===== src/rtl/spike_synapse_if.sv =====
// Spike-synapse bus: spike input, weight and decay control from the source side,
// synaptic current, refractory flag and debug counters back from the synapse.
interface spike_synapse_if;
    logic       spike_in;
    logic [7:0] weight;
    logic [2:0] decay_shift;
    logic [7:0] i_syn;
    logic       refrac;
    logic [7:0] dropped;
    logic [7:0] rate_out;
    logic       rate_valid;

    modport master (
        output spike_in, weight, decay_shift,
        input  i_syn, refrac, dropped, rate_out, rate_valid
    );

    modport slave (
        input  spike_in, weight, decay_shift,
        output i_syn, refrac, dropped, rate_out, rate_valid
    );
endinterface


===== src/rtl/spike_synapse.sv =====
// Spike synapse: turns spike_in rising edges into an 8-bit decaying, saturating synaptic
// current, enforces a refractory lockout after each accepted spike, counts rejected
// spikes and reports the accepted-spike rate over a fixed window.
module spike_synapse #(
    parameter int DECAY_DIV = 16,   // cycles between decay ticks (>=1)
    parameter int REFRAC    = 4,    // lockout cycles after an accepted spike
    parameter int WINDOW    = 1000  // rate window length in cycles (>=2)
) (
    input logic            clk,
    input logic            reset,
    spike_synapse_if.slave bus
);

    localparam int PW = (DECAY_DIV > 1) ? $clog2(DECAY_DIV) : 1;
    localparam int RW = (REFRAC > 1) ? $clog2(REFRAC) : 1;
    localparam int WW = $clog2(WINDOW);

    localparam logic [PW-1:0] PRE_LAST  = PW'(DECAY_DIV - 1);
    localparam logic [RW-1:0] RCNT_LOAD = (REFRAC > 0) ? RW'(REFRAC - 1) : '0;
    localparam logic [WW-1:0] WIN_LAST  = WW'(WINDOW - 1);

    typedef enum logic {
        READY      = 1'b0,
        REFRACTORY = 1'b1
    } state_t;

    state_t          state, next_state;
    logic            spike_d;
    logic            ev;
    logic [PW-1:0]   pcnt;
    logic            tick;
    logic [RW-1:0]   rcnt, rcnt_next;
    logic            accept;
    logic            reject;
    logic [7:0]      acc, acc_next;
    logic [7:0]      dec;
    logic signed [9:0] sum;
    logic [7:0]      dropped;
    logic [WW-1:0]   wcnt;
    logic [7:0]      scnt, scnt_inc;
    logic [7:0]      rate_out;
    logic            rate_valid;

    assign ev   = bus.spike_in & ~spike_d;
    assign tick = (pcnt == PRE_LAST);

    // Delay the spike line by one cycle for rising-edge detection.
    // NOTE: sequential state uses non-blocking assignments so every register samples
    // pre-edge values regardless of block ordering.
    always_ff @(posedge clk or posedge reset) begin
        if (reset) spike_d <= 1'b0;
        else       spike_d <= bus.spike_in;
    end

    // Decay prescaler: free-running 0..DECAY_DIV-1, tick on the last count.
    always_ff @(posedge clk or posedge reset) begin
        if (reset)     pcnt <= '0;
        else if (tick) pcnt <= '0;
        else           pcnt <= pcnt + PW'(1);
    end

    // FSM state and refractory counter registers.
    always_ff @(posedge clk or posedge reset) begin
        if (reset) begin
            state <= READY;
            rcnt  <= '0;
        end else begin
            state <= next_state;
            rcnt  <= rcnt_next;
        end
    end

    // FSM next state: accept edges in READY, reject them while locked out.
    // NOTE: every output of this block gets a default first, so no path leaves a
    // signal unassigned and no latch is inferred.
    always_comb begin
        next_state = state;
        rcnt_next  = rcnt;
        accept     = 1'b0;
        reject     = 1'b0;
        case (state)
            READY: begin
                if (ev) begin
                    accept = 1'b1;
                    if (REFRAC > 0) begin
                        next_state = REFRACTORY;
                        rcnt_next  = RCNT_LOAD;
                    end
                end
            end
            REFRACTORY: begin
                reject = ev;
                if (rcnt == '0) next_state = READY;
                else            rcnt_next  = rcnt - RW'(1);
            end
            default: next_state = READY;
        endcase
    end

    // Accumulator update: decay first, then add the weight, clamp to 0..255.
    always_comb begin
        dec = '0;
        if (tick && (bus.decay_shift != 3'd0)) dec = acc >> bus.decay_shift;
        sum = $signed({2'b00, acc}) - $signed({2'b00, dec});
        if (accept) sum = sum + $signed({{2{bus.weight[7]}}, bus.weight});
        if (sum < 10'sd0)        acc_next = 8'd0;
        else if (sum > 10'sd255) acc_next = 8'hFF;
        else                     acc_next = sum[7:0];
    end

    // Accumulator register drives i_syn directly.
    always_ff @(posedge clk or posedge reset) begin
        if (reset) acc <= 8'd0;
        else       acc <= acc_next;
    end

    // Saturating count of spikes rejected during refractory.
    always_ff @(posedge clk or posedge reset) begin
        if (reset)                         dropped <= 8'd0;
        else if (reject && dropped != 8'hFF) dropped <= dropped + 8'd1;
    end

    // Spike count including the current cycle's accepted edge, saturating.
    always_comb begin
        scnt_inc = scnt;
        if (accept && scnt != 8'hFF) scnt_inc = scnt + 8'd1;
    end

    // Rate window: publish the count at the last window cycle and restart.
    always_ff @(posedge clk or posedge reset) begin
        if (reset) begin
            wcnt       <= '0;
            scnt       <= 8'd0;
            rate_out   <= 8'd0;
            rate_valid <= 1'b0;
        end else if (wcnt == WIN_LAST) begin
            wcnt       <= '0;
            scnt       <= 8'd0;
            rate_out   <= scnt_inc;
            rate_valid <= 1'b1;
        end else begin
            wcnt       <= wcnt + WW'(1);
            scnt       <= scnt_inc;
            rate_valid <= 1'b0;
        end
    end

    assign bus.i_syn      = acc;
    assign bus.refrac     = (state == REFRACTORY);
    assign bus.dropped    = dropped;
    assign bus.rate_out   = rate_out;
    assign bus.rate_valid = rate_valid;

endmodule

===== src/flat_wrapper.sv =====
// flat-port wrapper written by rule: the top's interface ports become plain ports
module spike_synapse_flat 
#(
    parameter int DECAY_DIV = 16,                                      
    parameter int REFRAC    = 4,                                             
    parameter int WINDOW    = 1000                                       
)
  (clk, reset, bus_spike_in, bus_weight, bus_decay_shift, bus_i_syn, bus_refrac, bus_dropped, bus_rate_out, bus_rate_valid);
  spike_synapse_if bus_i ();
  input logic clk;
  input logic reset;
  input wire logic [$bits(bus_i.spike_in)-1:0] bus_spike_in;
  input wire logic [$bits(bus_i.weight)-1:0] bus_weight;
  input wire logic [$bits(bus_i.decay_shift)-1:0] bus_decay_shift;
  output wire logic [$bits(bus_i.i_syn)-1:0] bus_i_syn;
  output wire logic [$bits(bus_i.refrac)-1:0] bus_refrac;
  output wire logic [$bits(bus_i.dropped)-1:0] bus_dropped;
  output wire logic [$bits(bus_i.rate_out)-1:0] bus_rate_out;
  output wire logic [$bits(bus_i.rate_valid)-1:0] bus_rate_valid;
  assign bus_i.spike_in = bus_spike_in;
  assign bus_i.weight = bus_weight;
  assign bus_i.decay_shift = bus_decay_shift;
  assign bus_i_syn = bus_i.i_syn;
  assign bus_refrac = bus_i.refrac;
  assign bus_dropped = bus_i.dropped;
  assign bus_rate_out = bus_i.rate_out;
  assign bus_rate_valid = bus_i.rate_valid;
  spike_synapse #(.DECAY_DIV(DECAY_DIV), .REFRAC(REFRAC), .WINDOW(WINDOW)) u_core (.clk(clk), .reset(reset), .bus(bus_i));
endmodule

===== config.mk =====
export PLATFORM = ihp-sg13g2
export DESIGN_NAME = spike_synapse_flat
export DESIGN_NICKNAME = d
export VERILOG_FILES = /design/src/rtl/spike_synapse_if.sv /design/src/rtl/spike_synapse.sv /design/src/flat_wrapper.sv
export SDC_FILE = /design/constraint.sdc
export NUM_CORES = 1
export LEC_CHECK = 0
export BUFFER_PORTS_ARGS = -buffer_cell sg13g2_buf_4
export CAP_MARGIN = 20
export CORE_MARGIN = 25
export CORE_UTILIZATION = 54
export CTS_CLUSTER_DIAMETER = 100
export DETAILED_ROUTE_END_ITERATION = 10
export PLACE_DENSITY = 0.78
export SYNTH_ARGS = -nofsm -noshare
export SYNTH_HDL_FRONTEND = slang
export SYNTH_SLANG_ARGS = --single-unit
export TNS_END_PERCENT = 30

===== constraint.sdc =====
create_clock -name clk -period 1.95 [get_ports clk]
set_input_delay 0.195 -clock clk [delete_from_list [all_inputs] [get_ports clk]]
set_output_delay 0.195 -clock clk [all_outputs]
set_load 0.01 [all_outputs]

# Word level (Yosys, flattened, before mapping)
# Cells that the tools add are included.
[word_totals] reg_bits=51 latchBits=0 ramBits=0 rom_bits=0 out_inout_bits=26 word_cells=52 n_memories=0
[op_classes] n_addsub=7 mul=0 div=0 order_cmp=2 n_eq_ne=6 shifts=1 mux=17 bitwise=3 reduce_logical=6
[op_table] cell="$mux W8" count=5
[op_table] cell="$mux W10" count=2
[op_table] cell="$add A8 B1 Y8 const B" count=2
[op_table] cell="$ne A8 B8 Y1 const B" count=2
[op_table] cell="$add A10 B1 Y10 const B" count=1
[op_table] cell="$add A9 B8 Y10" count=1
[op_table] cell="$eq A10 B10 Y1 const B" count=1
[op_table] cell="$gt A10 B9 Y1 const B" count=1
[op_table] cell="$lt A10 B1 Y1 const B" count=1
[op_table] cell="$sub A8 B8 Y9" count=1
[op_table] cell="$shr A8 B3 Y8" count=1
[op_table] cell="$mux W1" count=5
[op_table] cell="$add A4 B1 Y4 const B" count=1
[op_table] cell="$eq A4 B4 Y1 const B" count=1
[op_table] cell="$mux W2" count=2
[op_table] cell="$mux W4" count=1
[op_table] cell="$pmux W2 S2" count=1
[op_table] cell="$logic_and A1 B1 Y1" count=3
[op_table] cell="$reduce_bool A3 Y1" count=1
[op_table] cell="$logic_not A2 Y1" count=1
[op_table] cell="$ne A2 B1 Y1 const B" count=1
[op_table] cell="$ne A2 B2 Y1 const B" count=1
[op_table] cell="$not A1 Y1" count=2
[op_table] cell="$pmux W1 S2" count=1
[op_table] cell="3 further kinds" count=3

# Logic depth before layout (Yosys ltp)
# Gate-level depths: netlist of run 1.
[logic_depth] depth_word=9 mapped_depth=17 mapped_depth_nobuf=12

# Worst setup path after synthesis of run 1
# OpenSTA, ideal clock, no wires.
[synth_path] path_type="flip-flop to flip-flop" startpoint="reg u_core.acc[5], in the netlist u_core.bus.i_syn[5]" endpoint="reg u_core.acc[7], in the netlist u_core.bus.i_syn[7]" t_arrival_ns=1.990 t_required_ns=1.833 slack_ns=-0.157 path_stages_with_launch=16 n_path_buf=3 synth_period_minus_slack_ns=2.107 cell_sequence="dfrbpq_1 -> buf_8 -> mux4_1 -> a22oi_1 -> buf_4 -> nor4_1 -> o21ai_1 -> and4_2 -> nand3_1 -> a21o_1 -> a221oi_1 -> nor3_2 -> o21ai_1 -> buf_4 -> nand4_1 -> and3_1"
[synth_between] elab_chain_len=8
[synth_lines] item="start: declaration" line="spike_synapse.sv:35" rtl="logic [7:0] acc, acc_next;"
[synth_lines] item="start signal: assignment" line="spike_synapse.sv:114" rtl="else acc <= acc_next;"
[synth_lines] item="$shr A8 B3 Y8" line="spike_synapse.sv:103" rtl="if (tick && (bus.decay_shift != 3'd0)) dec = acc >> bus.decay_shift;"
[synth_lines] item="$mux W8" line="spike_synapse.sv:103"
[synth_lines] item="$sub A8 B8 Y9 (*)" line="spike_synapse.sv:104" rtl="sum = $signed({2'b00, acc}) - $signed({2'b00, dec});"
[synth_lines] item="$add A9 B8 Y10" line="spike_synapse.sv:105" rtl="if (accept) sum = sum + $signed({{2{bus.weight[7]}}, bus.weight});"
[synth_lines] item="$mux W10 (*)" line="spike_synapse.sv:105"
[synth_lines] item="$gt A10 B9 Y1" line="spike_synapse.sv:107" rtl="else if (sum > 10'sd255) acc_next = 8'hFF;"
[synth_lines] item="$mux W8" line="spike_synapse.sv:107"
[synth_lines] item="$mux W8 (*)" line="spike_synapse.sv:106" rtl="if (sum < 10'sd0) acc_next = 8'd0;"
[synth_lines] item="named net u_core.acc_next[7]" line="spike_synapse.sv:35"
# The timed path passes the listed nets; every way through them passes the cells marked *.
# A chain may end at the register's enable or synchronous reset.

# Final worst setup path of run 1
[layout_path] startpoint="reg u_core.acc[5], in the netlist u_core.bus.i_syn[5]" endpoint="reg u_core.acc[6], in the netlist u_core.bus.i_syn[6]"
# The elaborated chain is that of the path after synthesis.

==> results.cfg, run 1 <==
[min_path]
hp-class = in -> reg
hold_depth = 1
hold_end = u_core.spike_d$_DFF_PP0_
min-delay-start = bus_spike_in

[placed_design]
place_congestion = 0.462
post-place-ws_ps = -407
dp.cells = 502
portBuffers = 39
dp_hpwl_mm = 9.07

[clock_network]
clock-sinks = 51
cts.hold.buffers_added = 0
worstSkewPairLatency_ps = 230
htreeDepth = 3
root_buffer = buf_4
cts_tree = done
cts_buffers = 9
clockBufferDepth = 2
path_clk_slew_ps = 50

[global_routing]
grt_use_total = 0.0655
overflow = 0
antenna_found_initial = 0
grt_first_pass_wirelength_mm = 19.1
first_global_vias = 3155
grt_max_degree = 9

[yosys]
yosys_warnings = 1
synth-simple-area-share = 0.271
synth_area_leader_cell = dfrbpq_1
synth_fp_nets = 419
synthFlopType = dfrbpq_1
postSynthCellCount = 405
ys_ff_latch = 51
synth_xor_area_frac = 0.0830
synth_top_area_frac = 0.397
syn_area_sq_um = 6300
synth_compound_area_frac = 0.123
seq_area_frac_synth = 0.397
synth_cell_types = 41
synth_comb_area_leader = simple AND/OR/NAND/NOR gates
synth.mux.area_fraction = 0.0326
yosys-top-cells-area = dfrbpq_1, xnor2_1, nor2_1
avgSynthCellArea_sq_um = 15.5

[power_and_ir_drop]
ir_worst_vdd_v = 0.00543
p_switching_uw = 994
leakage_uw = 0.285
power_frac_clock = 0.114
p_comb_frac = 0.377
powerDensity_nw_per_um2 = 467
pwr-share-seq = 0.509
intPower_uw = 2520
switching_share = 0.283

[flow_run]
maxCapViolCount = 0

[floorplanning]
ios = 40
die_x_microns = 158
dieArea_sq_um = 25000
core-area_sq_um = 11400
rows = 28
taps = 0
fp.dieH_microns = 158
start_util = 0.553

[drt]
route.metal4.wl_microns = 425
metal2Wirelength_mm = 6.77
vias_per_cell = 5.92
top_layer_used = Metal4
final_antenna_net_count = 0
drcViolationCount = 0
routed-wl-metal3_mm = 4.34
drtIter0Drc = 257
firstDrtPassIters = 5
routed_wl_mm = 11.5
avgRoutedWirePerCell_microns = 21.3
vias = 3209

[final_layout]
mostFrequentLayoutCell = buf_1
n_antenna_cell = 0
layout-drive-gt1-share = 0.170
area_delta_synth_final_pct = 19.3
nets = 553
utilization = 0.660
layout_common_cells = buf_1, buf_4, dfrbpq_1
final_cells = 542

[timing]
max_slew_margin = 0.905
fmaxAchievable_mhz = 459
finalMaxSlewViolations = 0
timing_hold_violations_final = 0
period_needed_ps = 2180
fin_tns_setup_ps = -1670
setup_slack_ps = -230
worst_pin_slew_ps = 237
drv_fanout = 0
fin_worst_skew_ps = 3.08
rsz0062_at_grt = true
hold_ws_ps = 54.8
fin_crit_sh = 1.12
setup_viol = 8

[critical_path]
cp-end-kind = flop
cp.required_ps = 2070
critical_path_class = reg -> reg
worstSetupStartpointType = flop
arrival_ps = 2300
r2r_end = u_core.bus.i_syn[6]$_DFF_PP0_
path_max_fanout = 5
reg2reg_from = u_core.bus.i_syn[5]$_DFF_PP0_
reg2reg_slack_ps = -230
ff2ff_path_depth = 16

[status]
violations = setup timing
status = complete, but fails checks
## timing repair
item / CTS / global route
setup endpoints to repair: 8 / 8
pin swaps: 24 / 23
setup buffers: 17 / 9
resized for setup: 11 / 4
## metal layers
metal   global-route usage  up-vias
Metal1                   -     1712
Metal2               0.188     1407
Metal3              0.0861       90
Metal4                   0        0
Metal5                   0        -
## how the worst max path moves through the flow
stage                                             start                       endpoint  slack, ps
final                     u_core.bus.i_syn[5]$_DFF_PP0_  u_core.bus.i_syn[6]$_DFF_PP0_       -230
after floorplan                      bus_decay_shift[1]  u_core.bus.i_syn[7]$_DFF_PP0_       -110
after global routing      u_core.bus.i_syn[5]$_DFF_PP0_  u_core.bus.i_syn[1]$_DFF_PP0_       -400
after global placement               bus_decay_shift[1]  u_core.bus.i_syn[5]$_DFF_PP0_       -350
after detailed placement             bus_decay_shift[1]  u_core.bus.i_syn[5]$_DFF_PP0_       -410
after CTS                 u_core.bus.i_syn[3]$_DFF_PP0_  u_core.bus.i_syn[5]$_DFF_PP0_       -220
## registers in the layout, indices dropped and copies added, names as in the netlist
register	count
u_core.bus.dropped	8
u_core.bus.i_syn	8
u_core.bus.rate_out	8
u_core.bus.rate_valid	1
u_core.bus.refrac	1
u_core.pcnt	4
u_core.rcnt	2
u_core.scnt	8
u_core.spike_d	1
u_core.wcnt	10
## power by group through the flow
stage | Clock [uW] | Sequential (uW) | Combinational [uW]
global route | 454 | 1810 | 1460
finish | 400 | 1790 | 1320
global placement | 0 | 1790 | 1170
floorplan | 0 | 1800 | 855
detailed placement | 0 | 1800 | 1210
CTS | 412 | 1790 | 1290
## cell usage after synthesis (all sizes together), types with 7 or more instances
| master | count |
|---|---|
| inv | 18 |
| nand3 | 19 |
| xor2 | 15 |
| nand3b | 11 |
| nor2b | 10 |
| nor4 | 8 |
| a22oi | 8 |
| a21o | 14 |
| mux2 | 9 |
| nand4 | 10 |
| o21ai | 20 |
| nor3 | 11 |
| nor2 | 42 |
| dfrbpq | 51 |
| buf | 33 |
| nand2b | 7 |
| and2 | 9 |
| nand2 | 34 |
| xnor2 | 21 |
| or2 | 7 |
| a21oi | 27 |
## kinds of logic after synthesis
group                     Yosys count
muxes                              10
xor gates and xnor gates           36
AOI/OAI and AO/OA                  74
and+or+nand+nor                   183
DFF                                51
buffers and inverters              51
## stage by stage
stage	instance area (sq um)	total power, uW
final	7510	3510
after global routing	7510	3720
after CTS	7420	3490
after detailed placement	7090	3010
after global placement	7090	2970
after floorplan	6310	2650
## final cells by class
type                            instances  area (sq um)
Clock inverter                          5          27.2
Sequential cell                        51          2510
Inverter                               18          99.8
Fill cell                             580          3870
Timing Repair Buffer                  156          1520
Clock buffer                            9           131
Multi-Input combinational cell        303          3230
## worst max-delay path, stage by stage, from the launching register on
cell and delay (ps):
dfrbpq_2 210, mux4_1 190, a22oi_1 130, buf_2 150, buf_1 90, a21oi_1 90
buf_1 90, o21ai_1 50, xnor2_1 140, or2_2 170, a221oi_1 150, buf_2 120
nor3_2 40, buf_1 80, o21ai_1 90, a21oi_1 80, or4_1 200
Power figures use the tool's default switching activity.
==> run 2: changes to the inputs <==
--- a/config.mk
+++ b/config.mk
@@ -8,10 +8,10 @@
 export BUFFER_PORTS_ARGS = -buffer_cell sg13g2_buf_4
 export CAP_MARGIN = 20
 export CORE_MARGIN = 25
-export CORE_UTILIZATION = 54
+export CORE_UTILIZATION = 60
 export CTS_CLUSTER_DIAMETER = 100
 export DETAILED_ROUTE_END_ITERATION = 10
-export PLACE_DENSITY = 0.78
+export PLACE_DENSITY = 0.82
 export SYNTH_ARGS = -nofsm -noshare
 export SYNTH_HDL_FRONTEND = slang
 export SYNTH_SLANG_ARGS = --single-unit
==> constraint.sdc (replaced) <==
create_clock -name clk -period 2.31 [get_ports clk]
set_input_delay 0.231 -clock clk [delete_from_list [all_inputs] [get_ports clk]]
set_output_delay 0.231 -clock clk [all_outputs]
set_load 0.01 [all_outputs]
==> results.cfg, run 2 (synthesis results as in run 1) <==
[critical_path]
arrival_ps = 2340
reg2reg_slack_ps = 60
cp.required_ps = 2400
worstSetupStartpointType = flop
path_max_fanout = 6
critical_path_class = reg -> reg
cp-end-kind = flop

[status]
status = complete, no violations

[global_routing]
grt_first_pass_wirelength_mm = 18.2
antenna_found_initial = 0
overflow = 0
first_global_vias = 2946
grt_use_total = 0.0660
grt_max_degree = 9

[final_layout]
seqCellArea_sq_um = 2520
regMostFlops = u_core.wcnt
nets = 519
mostFrequentLayoutCell = buf_1
n_antenna_cell = 0
nFillCells = 469
layout-drive-gt1-share = 0.185
layout_common_cells = buf_1, buf_4, dfrbpq_1
final_area_sq_um = 7230
multiInputGateArea_sq_um = 3230
largest_register_ffs = 10
area_delta_synth_final_pct = 14.9

[drt]
metal2Wirelength_mm = 6.50
route.metal4.wl_microns = 631
final_antenna_net_count = 0
routed-wl-metal3_mm = 4.32
vias_per_cell = 6.11
drcViolationCount = 0
vias = 3103
routed_wl_mm = 11.5
avgRoutedWirePerCell_microns = 22.5
firstDrtPassIters = 4
drtIter0Drc = 291
top_layer_used = Metal4

[clock_network]
cts_buffers = 9
root_buffer = buf_4
clockBufferDepth = 2
cts_tree = done
clock-sinks = 51
htreeDepth = 3
cts.hold.buffers_added = 0
path_clk_slew_ps = 50
worstSkewPairLatency_ps = 230

[power_and_ir_drop]
p_comb_frac = 0.353
ir_worst_vdd_v = 0.00365
leakage_uw = 0.216
p_switching_uw = 818
power_uw = 2890
power_frac_clock = 0.117
pwr-share-seq = 0.530
switching_share = 0.283
powerDensity_nw_per_um2 = 400
intPower_uw = 2070

[timing]
fin_worst_skew_ps = 4.70
fmaxAchievable_mhz = 445
fin_crit_sh = 0.972
max_slew_margin = 0.844
worst_pin_slew_ps = 392
rsz0062_at_grt = true
period_needed_ps = 2250
timing_hold_violations_final = 0
drv_fanout = 0
setup_viol = 0
finalMaxSlewViolations = 0
fin_tns_setup_ps = 0

[floorplanning]
die_x_microns = 152
core-area_sq_um = 10000
fp.dieH_microns = 152
start_util = 0.630
rows = 26
ios = 40
dieArea_sq_um = 23200
taps = 0

[flow_run]
maxCapViolCount = 0

[placed_design]
portBuffers = 39
place_area_sq_um = 6860
place_congestion = 0.471
dp_hpwl_mm = 8.89

[min_path]
hp-class = in -> reg
-- run 2: cell types whose count changed in the layout (fill, tap and decap cells not counted), sizes merged --
cell | previous run | this run
buf | 165 | 131
-- run 2: layer usage --
metal / GRT usage / vias up
Metal5: 0 / -
Metal4: 0.00404 / 0
Metal3: 0.0895 / 119
Metal2: 0.181 / 1355
Metal1: - / 1629
-- run 2: path summary, 6_finish.rpt --
kind / from / end / depth (start not counted)
max: u_core.pcnt[2]$_DFF_PP0_ / u_core.bus.i_syn[0]$_DFF_PP0_ / 16
min: bus_spike_in / u_core.spike_d$_DFF_PP0_ / 1
max reg2reg: u_core.pcnt[2]$_DFF_PP0_ / u_core.bus.i_syn[0]$_DFF_PP0_ / 16
min reg2reg: u_core.pcnt[3]$_DFF_PP0_ / u_core.pcnt[3]$_DFF_PP0_ / 1
max in group asynchronous: reset / u_core.scnt[4]$_DFF_PP0_ / 5
min in group asynchronous: reset / u_core.bus.rate_valid$_DFF_PP0_ / 2
-- run 2: cell type report --
cell class,instances,area share
clock inverters,5,0.00376
multi-input cells,303,0.447
inverters,18,0.0138
repair buffers,122,0.170
flip-flops and latches,51,0.348
clock buffers,9,0.0181
-- run 2: repair_timing --
| item | in CTS | in global routing |
|---|---|---|
| hold endpoints to repair | 0 | 0 |
| setup buffers | 3 | 19 |
| gates resized for setup | 2 | 20 |
| pin swaps | 3 | 14 |
| endpoints found under the setup margin | 8 | 8 |
-- run 2: power by group through the flow --
stage / logic (uW) / clock network, uW / registers (uW)
2_1_floorplan: 714 / 0 / 1510
3_3_place_gp: 921 / 0 / 1530
3_5_place_dp: 949 / 0 / 1540
4_1_cts: 965 / 347 / 1530
5_1_grt: 1130 / 378 / 1550
6_report: 1020 / 337 / 1530
-- run 2: worst max-delay path, stage by stage, from the launching register on --
cell	delay, ps
dfrbpq_2	200
nand4_1	170
buf_2	130
nor2_2	100
a21o_2	150
and2_2	110
o21ai_1	60
or4_1	220
nor4_2	120
buf_2	120
a221oi_1	70
buf_2	100
nor3_2	110
o21ai_1	90
buf_2	120
a21o_1	130
a22oi_1	90
-- run 2: metrics by stage --
step	setup slack (ps)	cells	hold slack, ps	utilization
4_1_cts	0.342	490	82.7	0.705
3_5_place_dp	-122	473	277	0.686
5_1_grt	-92.0	508	64.5	0.723
6_report	63.6	508	92.5	0.723
2_1_floorplan	185	405	259	-
3_3_place_gp	-24.9	473	269	0.686
